`src/rtl/dmem_arbiter.sv`:
```
// dmem_arbiter: round-robin two-port arbiter and single-cycle access sequencer for the data memory
module dmem_arbiter #(
  parameter int DEPTH = 206
) (
  input  logic        clk,
  input  logic        reset,
  input  logic        req0,
  input  logic        req1,
  input  logic        we0,
  input  logic        we1,
  input  logic [31:0] addr0,
  input  logic [31:0] addr1,
  input  logic [31:0] wdata0,
  input  logic [31:0] wdata1,
  output logic        ack0,
  output logic        ack1,
  output logic        err0,
  output logic        err1,
  output logic [31:0] rdata,
  output logic        busy,
  output logic [31:0] mem_addr,
  output logic [31:0] mem_din,
  output logic        mem_we,
  input  logic [31:0] mem_dout
);
  typedef enum logic [1:0] {IDLE, ACCESS, DONE} state_t;
  state_t      state;
  logic        sel, last_grant, we_q, oob;
  logic        e0, e1, grant, win;
  logic [31:0] win_addr;
  // eligibility excludes the port being acked in DONE; ties go to the port not granted last
  always_comb begin
    e0 = req0 & ~(state == DONE & ~sel);
    e1 = req1 & ~(state == DONE & sel);
    grant = (state != ACCESS) & (e0 | e1);
    win = (e0 & e1) ? ~last_grant : e1;
    win_addr = win ? addr1 : addr0;
  end
  assign busy = state != IDLE;
  assign mem_we = (state == ACCESS) & we_q & ~oob & ~reset;
  // sequencer: grant latches the winner's request, ACCESS captures read data, DONE acks
  always_ff @(posedge clk) begin
    if (reset) begin
      state <= IDLE;
      ack0 <= 1'b0;
      ack1 <= 1'b0;
      err0 <= 1'b0;
      err1 <= 1'b0;
      rdata <= '0;
      mem_addr <= '0;
      mem_din <= '0;
      we_q <= 1'b0;
      oob <= 1'b0;
      last_grant <= 1'b1;
      sel <= 1'b0;
    end else begin
      ack0 <= (state == ACCESS) & ~sel;
      ack1 <= (state == ACCESS) & sel;
      err0 <= (state == ACCESS) & ~sel & oob;
      err1 <= (state == ACCESS) & sel & oob;
      if (state == ACCESS) begin
        if (!we_q) rdata <= oob ? '0 : mem_dout;
        state <= DONE;
      end else if (grant) begin
        state <= ACCESS;
        sel <= win;
        last_grant <= win;
        mem_addr <= win_addr;
        mem_din <= win ? wdata1 : wdata0;
        we_q <= win ? we1 : we0;
        oob <= win_addr >= 32'(DEPTH);
      end else begin
        state <= IDLE;
      end
    end
  end
endmodule

```
`config.mk`:
```
export PLATFORM = asap7
export DESIGN_NAME = dmem_arbiter
export DESIGN_NICKNAME = d
export VERILOG_FILES = /design/src/rtl/dmem_arbiter.sv
export SDC_FILE = /design/constraint.sdc
export NUM_CORES = 1
export LEC_CHECK = 0
export ABC_CLOCK_PERIOD_IN_PS = 270
export BUFFER_PORTS_ARGS = -buffer_cell BUFx2_ASAP7_75t_R
export CAP_MARGIN = 20
export CORE_ASPECT_RATIO = 1.2
export CORE_MARGIN = 1
export CORE_UTILIZATION = 45
export CORNER = TC
export DETAILED_ROUTE_END_ITERATION = 12
export GPL_ROUTABILITY_DRIVEN = 0
export PLACE_DENSITY = 0.83
export SYNTH_ARGS = -nofsm -noshare
export SYNTH_HDL_FRONTEND = slang
export SYNTH_SLANG_ARGS = --single-unit
```
`constraint.sdc`:
```
# times in ps, capacitances in fF
create_clock -name clk -period 270 [get_ports clk]
set_input_delay 13.5 -clock clk [delete_from_list [all_inputs] [get_ports clk]]
set_output_delay 13.5 -clock clk [all_outputs]
set_load 3 [all_outputs]
```
==> impl_metrics.yaml, run 1 <==
die:
  die_ar_sq_um: 246
  initial_core_util_pct: 45.5
  coreArea_sq_um: 184
  io_pins: 268
  horizontal_extent_of_the_die_um: 14.5
  die_h_um: 17.0
  floorplan.rows: 55
clocking:
  clock_sink_count: 106
  cts_tree: "built"
  clock_tree.root_cell: "BUFx4_ASAP7_75t_R"
  clk-insertion-delay-late_ps: 68
  path_clk_slew_ps: 34
  cts.path.max_buffers: 2
  cts-htree-levels: 3
  cts_inserted_buffers: 9
yosys:
  synth_cells: 707
  synth_warnings: 1
  synthesis.area_sq_um: 84.0
  syn_area_per_cell_sq_um: 0.119
  yosysUniqueCellTypes: 21
  yosysSeqAreaShare_pct: 36.8
  synthesis.nets: 873
  synth.ff_latch_count: 106
timing:
  timing.setup.tns_ps: 0
  report.final.slew_viol_count: 0
  final.setup_skew_ps: 4.81
  fin_crit_ps: 269
  finalCritPeriodShare_pct: 99.5
  fmax_mhz: 3720
  holdWs_ps: 6.38
  layout_setup_ws_ps: 1.22
  worst_pin_slew_ps: 128
  slew_headroom_pct: 59.8
  setup-violations-final: 0
  grt_setup_unrepaired: "yes"
  hold_violations: 0
status:
  status: "finished, final reports clean"
drt:
  totalWireLength_mm: 2.34
  wl_m3_mm: 1.12
  vias_per_cell: 6.64
  m4_length_um: 269
  vias: 7978
  number_of_search_and_repair_iterations_in_the_first_detailed_routing_pass: 4
  detail_route.iter0.violations: 219
  routedLengthm2_um: 778
  detail_route.wl_per_cell_um: 1.95
  remaining_drc_errors: 0
  postRouteAntennaNets: 0
worst_setup_path:
  sequence_of_cells_on_the_critical_path: "BUFx3 > INVx2 > OA211x2 > OR3x1 > BUFx10 > AO21x1 > OA211x2"
  setup.worst_path.end_class: "flop"
  critPathMaxStageDelay_ps: 60
  timing.critical_path.from_type: "flop"
  timing.critical_path.slowest_stage_cell: "DFFHQNx1_ASAP7_75t_R"
  worst-r2r-setup-slack_ps: 1
  crit_required_ps: 336
  path_max_fanout: 31
  crit_type: "reg -> reg"
  critical_path.most_common_cell: "OA211x2_ASAP7_75t_R"
  worst-endpoint-arrival_ps: 335
  reg2regPathDepth: 7
pwr:
  p_sw_share_pct: 31.8
  total_power_mw: 1.32
  pwr-share-comb_pct: 33.9
  power_frac_seq_pct: 42.2
  static-leakage-power_nw: 107
  power_density_nw_per_um2: 11200
  internal_power_of_the_cells_mw: 0.901
  power_switching_mw: 0.420
  irDropWorstVdd_mv: 3.50
  share_clk_of_total_power_pct: 23.9
final_layout:
  filler_cell_count: 878
  final_cell_mix: "BUFx2_ASAP7_75t_R, OA211x2_ASAP7_75t_R, INVx1_ASAP7_75t_R"
  final_layout_size_suffix_gt1_share_pct: 58.8
  final_stage_net_count: 1253
  most_common_library_cell_in_the_layout_ignoring_fill_and_taps: "BUFx2_ASAP7_75t_R"
  layout-area-overhead-vs-synth_pct: 40.2
  antennaDiodeCount: 0
worst_hold_path:
  hold_class: "in -> reg"
  hold_path_depth: 4
global_routing:
  first_global_vias: 7719
  first_pass_grt_wire_length_mm: 3.61
  gr-total-overflow: 0
  groute.usage.overall_pct: 11.3
  largest_net_degree_at_the_start_of_global_routing: 62
place:
  dp_worst_setup_slack_ps: 9.28
  port_buffers: 267
  place.detailed.hpwl_mm: 1.58
run:
  max_cap_viol_count: 0
[sequential cells by signal, indices dropped and copies added, names as in the netlist]
register    cells
err0            1
last_grant      1
we_q            1
state           2
oob             1
rdata          32
err1            1
sel             1
mem_din        32
ack0            1
ack1            1
mem_addr       32
[layout make-up]
type	instances	area, sq um	share of cell area (%)
clock inverter	5	0.685	0.582
clock buffer	11	1.79	1.52
multi-input combinational	418	42.5	36.1
inverter	114	5.06	4.30
tap	110	3.21	2.72
timing repair buffer	438	33.6	28.6
sequential	106	30.9	26.3
[Yosys cell counts]
cell type	instances	area (sq um)
OAI22x1_ASAP7_75t_R	3	0.437
AND2x2_ASAP7_75t_R	3	0.262
NAND2x1_ASAP7_75t_R	68	5.95
AND3x1_ASAP7_75t_R	40	3.50
OR5x1_ASAP7_75t_R	1	0.117
OA211x2_ASAP7_75t_R	137	16.0
AO21x1_ASAP7_75t_R	66	5.77
OR4x1_ASAP7_75t_R	10	1.02
OR2x2_ASAP7_75t_R	3	0.262
OR3x1_ASAP7_75t_R	6	0.525
INVx2_ASAP7_75t_R	2	0.117
BUFx2_ASAP7_75t_R	59	4.30
OA31x2_ASAP7_75t_R	7	1.53
OA21x2_ASAP7_75t_R	32	3.27
AOI22x1_ASAP7_75t_R	1	0.146
BUFx6f_ASAP7_75t_R	8	1.17
INVx1_ASAP7_75t_R	112	4.90
NOR2x1_ASAP7_75t_R	38	3.32
BUFx3_ASAP7_75t_R	2	0.175
AOI21x1_ASAP7_75t_R	3	0.350
DFFHQNx1_ASAP7_75t_R	106	30.9
[worst paths after layout]
kind                                                   to                      start
worst max register to register  mem_addr[15]$_SDFFE_PP0P_        state[0]$_SDFF_PP0_
worst min-delay path              mem_din[4]$_SDFFE_PP0P_                  wdata0[4]
worst min register to register  mem_addr[27]$_SDFFE_PP0P_  mem_addr[27]$_SDFFE_PP0P_
worst max-delay path            mem_addr[15]$_SDFFE_PP0P_        state[0]$_SDFF_PP0_
[power by group through the flow]
stage	sequential, mW	clock, mW	combinational, mW
finish	0.558	0.315	0.448
global route	0.560	0.332	0.468
CTS	0.558	0.319	0.434
detailed placement	0.578	0	0.399
global placement	0.578	0	0.397
floorplan	0.574	0	0.292
[layer usage]
layer / vias up / GRT usage [%] / share of wire, %
M1: 3167 / - / -
M3: 636 / 23.2 / 48
M4: 178 / 3.86 / 11
M7: - / 0 / 0
M6: 0 / 0 / 0
M5: 0 / 5.60 / 7.4
M2: 3997 / 22.8 / 33
[cell families after synthesis]
family,after synthesis,share of synthesized area [%]
compound gates,249,32.7
buf+inv,183,12.7
simple gates,169,17.8
flops,106,36.8
[repair_timing]
item	in CTS	in global routing
hold endpoints to repair	102	0
cloned	0	5
hold buffers	131	0
setup buffers	3	4
setup endpoints to repair	1	58
resized for setup	1	15
pin swaps	0	2
[worst max-delay path, delay by kind of cell (launching register included)]
family | cells | cell delay, ps
AOI/OAI and AO/OA | 3 | 91
buffers and inverters | 3 | 68
DFF | 1 | 60
and+or+nand+nor | 1 | 41
[per-stage QoR]
step | instance area, sq um | std cells | util [%]
global placement | 104 | 1043 | 56.5
detailed placement | 104 | 1043 | 56.5
global route | 118 | 1202 | 63.8
finish | 118 | 1202 | 63.8
CTS | 117 | 1193 | 63.2
floorplan | 84.0 | 707 | -
(Power assumes the default switching activity.)
==> inputs of run 2 (changes only) <==
--- a/config.mk
+++ b/config.mk
@@ -10,5 +10,4 @@
 export CAP_MARGIN = 20
 export CORE_ASPECT_RATIO = 1.2
-export CORE_MARGIN = 1
 export CORE_UTILIZATION = 45
 export CORNER = TC
@@ -16,4 +15,5 @@
 export GPL_ROUTABILITY_DRIVEN = 0
 export PLACE_DENSITY = 0.83
+export RECOVER_POWER = 25
 export SYNTH_ARGS = -nofsm -noshare
 export SYNTH_HDL_FRONTEND = slang
==> constraint.sdc (replaced) <==
# times in ps, capacitances in fF
create_clock -name clk -period 270 [get_ports clk]
set_input_delay 27 -clock clk [delete_from_list [all_inputs] [get_ports clk]]
set_output_delay 27 -clock clk [all_outputs]
set_load 3 [all_outputs]
==> impl_metrics.yaml, run 2 (synthesis gave the netlist of run 1 again) <==
timing:
  slew_headroom_pct: 73.2
  final.setup_skew_ps: 4.80
  fin_crit_ps: 280
  fmax_mhz: 3570
  report.final.slew_viol_count: 0
  layout_setup_ws_ps: -9.91
  hold_violations: 0
  grt_setup_unrepaired: "yes"
  holdWs_ps: 4.92
  setup-violations-final: 40
  finalCritPeriodShare_pct: 104
  worst_pin_slew_ps: 85.7
die:
  die_ar_sq_um: 246
  coreArea_sq_um: 184
  horizontal_extent_of_the_die_um: 14.5
  die_h_um: 17.0
  floorplan.rows: 55
  io_pins: 268
  initial_core_util_pct: 45.5
worst_setup_path:
  path_max_fanout: 15
  crit_required_ps: 336
  timing.critical_path.from_type: "flop"
  sequence_of_cells_on_the_critical_path: "INVx2 > BUFx3 > AOI22x1 > BUFx3 > BUFx6f > OA211x2 > AO21x1 > OA211x2"
  crit_type: "reg -> reg"
  timing.critical_path.slowest_stage_cell: "DFFHQNx1_ASAP7_75t_R"
  critical_path.startpoint: "state[1]$_SDFF_PP0_"
  worst-endpoint-arrival_ps: 346
  critPathMaxStageDelay_ps: 67
  timing.rr.start: "state[1]$_SDFF_PP0_"
  setup.worst_path.end_class: "flop"
drt:
  routedLengthm2_um: 731
  detail_route.iter0.violations: 211
  detail_route.wl_per_cell_um: 1.98
  postRouteAntennaNets: 0
  wl_m3_mm: 1.03
  vias_per_cell: 6.79
  remaining_drc_errors: 0
  m4_length_um: 257
  totalWireLength_mm: 2.19
  number_of_search_and_repair_iterations_in_the_first_detailed_routing_pass: 4
  vias: 7500
clocking:
  cts_tree: "built"
  cts.path.max_buffers: 2
  cts-htree-levels: 3
  clk-insertion-delay-late_ps: 68
  path_clk_slew_ps: 32
  clock_sink_count: 106
  clock_tree.root_cell: "BUFx4_ASAP7_75t_R"
  cts_inserted_buffers: 9
global_routing:
  first_global_vias: 7204
  largest_net_degree_at_the_start_of_global_routing: 69
  gr-total-overflow: 0
  groute.usage.overall_pct: 10.6
  first_pass_grt_wire_length_mm: 3.38
pwr:
  share_clk_of_total_power_pct: 25.7
  internal_power_of_the_cells_mw: 0.913
  power_frac_seq_pct: 42.3
  pwr-share-comb_pct: 32.0
  static-leakage-power_nw: 102
  power_switching_mw: 0.409
  power_density_nw_per_um2: 11800
  irDropWorstVdd_mv: 3.59
  p_sw_share_pct: 30.9
place:
  place.detailed.hpwl_mm: 1.56
  numPlacedInstances: 1042
  port_buffers: 267
  dp_worst_setup_slack_ps: 5.69
  placed_cell_area_sq_um: 104
final_layout:
  final_cell_mix: "BUFx2_ASAP7_75t_R, OA211x2_ASAP7_75t_R, INVx1_ASAP7_75t_R"
  layout_top_registers: "mem_addr x32, mem_din x32, rdata x32"
  finalNonFillerCells: 1104
  post-route-cell-area_sq_um: 112
  layout-area-overhead-vs-synth_pct: 32.9
  most_common_library_cell_in_the_layout_ignoring_fill_and_taps: "BUFx2_ASAP7_75t_R"
  antennaDiodeCount: 0
  final_stage_net_count: 1155
  final_layout_size_suffix_gt1_share_pct: 54.9
status:
  status: "finished, violations left"
  violations: "negative setup slack"
run:
  max_cap_viol_count: 0
worst_hold_path:
  hold_path.startpoint: "wdata0[28]"
  hold_class: "in -> reg"
run 2: changes by cell type in the layout (fill, tap and decap cells not counted), moves of 2 or more:
cell,previous run,this run
BUFx4f_ASAP7_75t_R,0,2
BUFx12f_ASAP7_75t_R,0,5
BUFx2_ASAP7_75t_R,397,303
BUFx3_ASAP7_75t_R,25,17
INVx3_ASAP7_75t_R,3,0
BUFx6f_ASAP7_75t_R,13,11
run 2: timing repair:
action,4_1_cts,5_1_grt
hold buffers,35,2
pin swaps,1,6
gates cloned,0,3
gates resized for setup,3,20
setup buffers,5,1
hold endpoints to repair,36,2
endpoints found under the setup margin,1,66
run 2: worst max-delay path: cells and delay by family, from the launching register on:
kind / cells / cell delay (ps)
AO/OA/AOI/OAI: 4 / 115
buffers and inverters: 4 / 91
flip-flops: 1 / 67
run 2: final cells by class:
cell class | count | area [sq um]
clock buffers | 13 | 2.20
clock inverters | 3 | 0.569
fillers | 961 | 72.8
inverters | 114 | 5.06
multi-input cells | 418 | 42.6
flip-flops and latches | 106 | 30.9
well taps | 110 | 3.21
repair buffers | 340 | 27.1
run 2: final timing paths:
kind,cells after the start,end,slack [ps]
min reg2reg,2,mem_addr[27]$_SDFFE_PP0P_,66
max,8,mem_din[9]$_SDFFE_PP0P_,-10
max reg2reg,8,mem_din[9]$_SDFFE_PP0P_,-10
min,3,mem_din[28]$_SDFFE_PP0P_,5
run 2: power by group through the flow:
stage          Sequential (mW)  Combinational [mW]  Clock [mW]
6_report                 0.559               0.423       0.340
5_1_grt                  0.562               0.443       0.357
4_1_cts                  0.559               0.412       0.345
3_5_place_dp             0.579               0.399           0
3_3_place_gp             0.579               0.396           0
2_1_floorplan            0.574               0.292           0
run 2: layer usage:
metal | GRT usage, % | vias up | part of all wire [%]
M7 | 0 | - | 0
M6 | 0 | 0 | 0
M5 | 5.01 | 2 | 7.4
M4 | 4.44 | 188 | 12
M3 | 21.0 | 567 | 47
M2 | 21.5 | 3772 | 33
M1 | - | 2971 | -
run 2: metrics by stage:
step	TNS, ps	total power [mW]	utilization, %
floorplan	-105	0.866	-
global placement	0	0.975	56.6
detailed placement	0	0.978	56.6
CTS	-7.32	1.32	59.7
global route	-590	1.36	60.5
finish	-161	1.32	60.5
==> inputs of run 3 (changes only) <==
- MAX_ROUTING_LAYER: not set -> M5
==> impl_metrics.yaml, run 3 (synthesis gave the netlist of run 1 again) <==
status:
  status: "finished, violations left"
  violations: "negative setup slack"
worst_setup_path:
  critical_path.startpoint: "state[0]$_SDFF_PP0_"
  timing.rr.start: "state[0]$_SDFF_PP0_"
  critPathMaxStageDelay_ps: 60
  critical_path.n_buffers_inverters: 3
  crit_required_ps: 325
  worst-endpoint-arrival_ps: 328
  path_max_fanout: 26
  setup.worst_path.end_class: "flop"
  worst-r2r-setup-slack_ps: -3
  capture_instance_of_the_worst_register_to_register_path: "mem_din[16]$_SDFFE_PP0P_"
  reg2regPathDepth: 7
  worst_path_dominant_cell_family: "compound AO/OA/AOI/OAI gates"
  total_stage_count_of_the_critical_path: 7
  crit_type: "reg -> reg"
  sequence_of_cells_on_the_critical_path: "BUFx3 > BUFx6f > AOI22x1 > BUFx6f > OA211x2 > AO21x1 > OA211x2"
  timing.critical_path.from_type: "flop"
  timing.critical_path.slowest_stage_cell: "DFFHQNx1_ASAP7_75t_R"
  setup.worst_path.end: "mem_din[16]$_SDFFE_PP0P_"
drt:
  vias_per_cell: 6.80
  totalWireLength_mm: 2.24
  vias: 7616
  m4_length_um: 235
  detail_route.iter0.violations: 180
  routedLengthm2_um: 783
  postRouteAntennaNets: 0
  remaining_drc_errors: 0
  detail_route.wl_per_cell_um: 2.00
  wl_m3_mm: 1.04
  number_of_search_and_repair_iterations_in_the_first_detailed_routing_pass: 4
timing:
  holdWs_ps: 3.98
  layout_setup_ws_ps: -3.46
  final.setup_skew_ps: 5.02
  hold_violations: 0
  worst_pin_slew_ps: 107
  report.final.slew_viol_count: 0
  setup-violations-final: 9
  grt_setup_unrepaired: "yes"
  timing.setup.tns_ps: -10.5
  slew_headroom_pct: 66.7
  finalCritPeriodShare_pct: 101
  fin_crit_ps: 273
  fmax_mhz: 3660
final_layout:
  final_cell_mix: "BUFx2_ASAP7_75t_R, OA211x2_ASAP7_75t_R, INVx1_ASAP7_75t_R"
  layout_top_registers: "mem_addr x32, mem_din x32, rdata x32"
  layout-area-overhead-vs-synth_pct: 33.7
  most_common_library_cell_in_the_layout_ignoring_fill_and_taps: "BUFx2_ASAP7_75t_R"
  antennaDiodeCount: 0
  finalNonFillerCells: 1120
  final_stage_net_count: 1171
  post-route-cell-area_sq_um: 112
  final_layout_size_suffix_gt1_share_pct: 55.6
die:
  die_h_um: 17.0
  initial_core_util_pct: 45.5
  horizontal_extent_of_the_die_um: 14.5
  floorplan.rows: 55
  coreArea_sq_um: 184
  die_ar_sq_um: 246
  io_pins: 268
global_routing:
  busiest_layer: "M2"
  gr-total-overflow: 0
  gr-usage-m3_pct: 20.3
  globalRoutem4Util_pct: 3.83
  groute.usage.overall_pct: 13.8
  largest_net_degree_at_the_start_of_global_routing: 65
  first_global_vias: 7104
  first_pass_grt_wire_length_mm: 3.39
  globalRoutem2Util_pct: 22.2
place:
  numPlacedInstances: 1043
  place.detailed.hpwl_mm: 1.58
  placed_cell_area_sq_um: 104
  port_buffers: 267
clocking:
  cts_tree: "built"
  clk-insertion-delay-late_ps: 68
  path_clk_slew_ps: 34
  cts.path.max_buffers: 2
  cts_inserted_buffers: 9
  clock_sink_count: 106
  clock_tree.root_cell: "BUFx4_ASAP7_75t_R"
  cts-htree-levels: 3
worst_hold_path:
  hold_class: "in -> reg"
pwr:
  power_density_nw_per_um2: 11400
  irDropWorstVdd_mv: 3.42
  static-leakage-power_nw: 103
run:
  max_cap_viol_count: 0
[run 3: cell count changes in the layout (fill, tap and decap cells not counted), moves of 2 or more]
cell and delta:
BUFx3_ASAP7_75t_R -2, BUFx2_ASAP7_75t_R +13, INVx5_ASAP7_75t_R +2, BUFx10_ASAP7_75t_R -2, BUFx6f_ASAP7_75t_R +3, BUFx4_ASAP7_75t_R +2
[run 3: final cells by class]
type                       instances  area (sq um)
clock inverter                     6         0.875
multi-input combinational        419          42.6
clock buffer                      10          1.36
timing repair buffer             355          28.3
inverter                         114          5.06
fill                             960          72.2
tap                              110          3.21
sequential                       106          30.9
[run 3: worst register-to-register path, delay by kind of cell, from the launching register on]
family,cells,stage delay (ps)
compound gates,4,119
buf+inv,3,82
flops,1,60
[run 3: layer usage]
metal	share of wire, %	vias to the layer above
M1	-	3005
M2	35	3859
M3	46	571
M4	11	181
M5	8.1	0
M6	0	0
M7	0	-
[run 3: timing repair]
item,4_1_cts,5_1_grt
gates cloned,0,6
setup buffers,4,1
resized for setup,5,19
endpoints found under the hold margin,36,16
endpoints found under the setup margin,1,65
hold buffers,34,16
pin swaps,0,9
[run 3: power breakdown]
| group | total (mW) | switching, mW | internal, mW |
|---|---|---|---|
| registers | 0.558 | 0.0326 | 0.526 |
| logic | 0.431 | 0.212 | 0.219 |
| clock network | 0.290 | 0.177 | 0.113 |
| total | 1.28 | 0.422 | 0.857 |
[run 3: how the worst min path moves through the flow]
stage | from | to | slack (ps) | cells after the start
floorplan | reset | sel$_SDFFE_PP0P_ | 48 | 2
global placement | reset | sel$_SDFFE_PP0P_ | 52 | 2
detailed placement | reset | sel$_SDFFE_PP0P_ | 54 | 2
CTS | wdata0[17] | mem_din[17]$_SDFFE_PP0P_ | 0.7 | 3
global route | wdata0[2] | mem_din[2]$_SDFFE_PP0P_ | -0.8 | 3
finish | wdata0[2] | mem_din[2]$_SDFFE_PP0P_ | 4 | 3
[run 3: stage by stage]
stage / setup WS [ps] / util, % / total power [mW]
6_report: -3.46 / 60.9 / 1.28
5_1_grt: -14.4 / 60.9 / 1.32
4_1_cts: -7.73 / 59.5 / 1.27
3_5_place_dp: 5.65 / 56.6 / 0.979
3_3_place_gp: 9.66 / 56.6 / 0.976
2_1_floorplan: -2.86 / - / 0.866
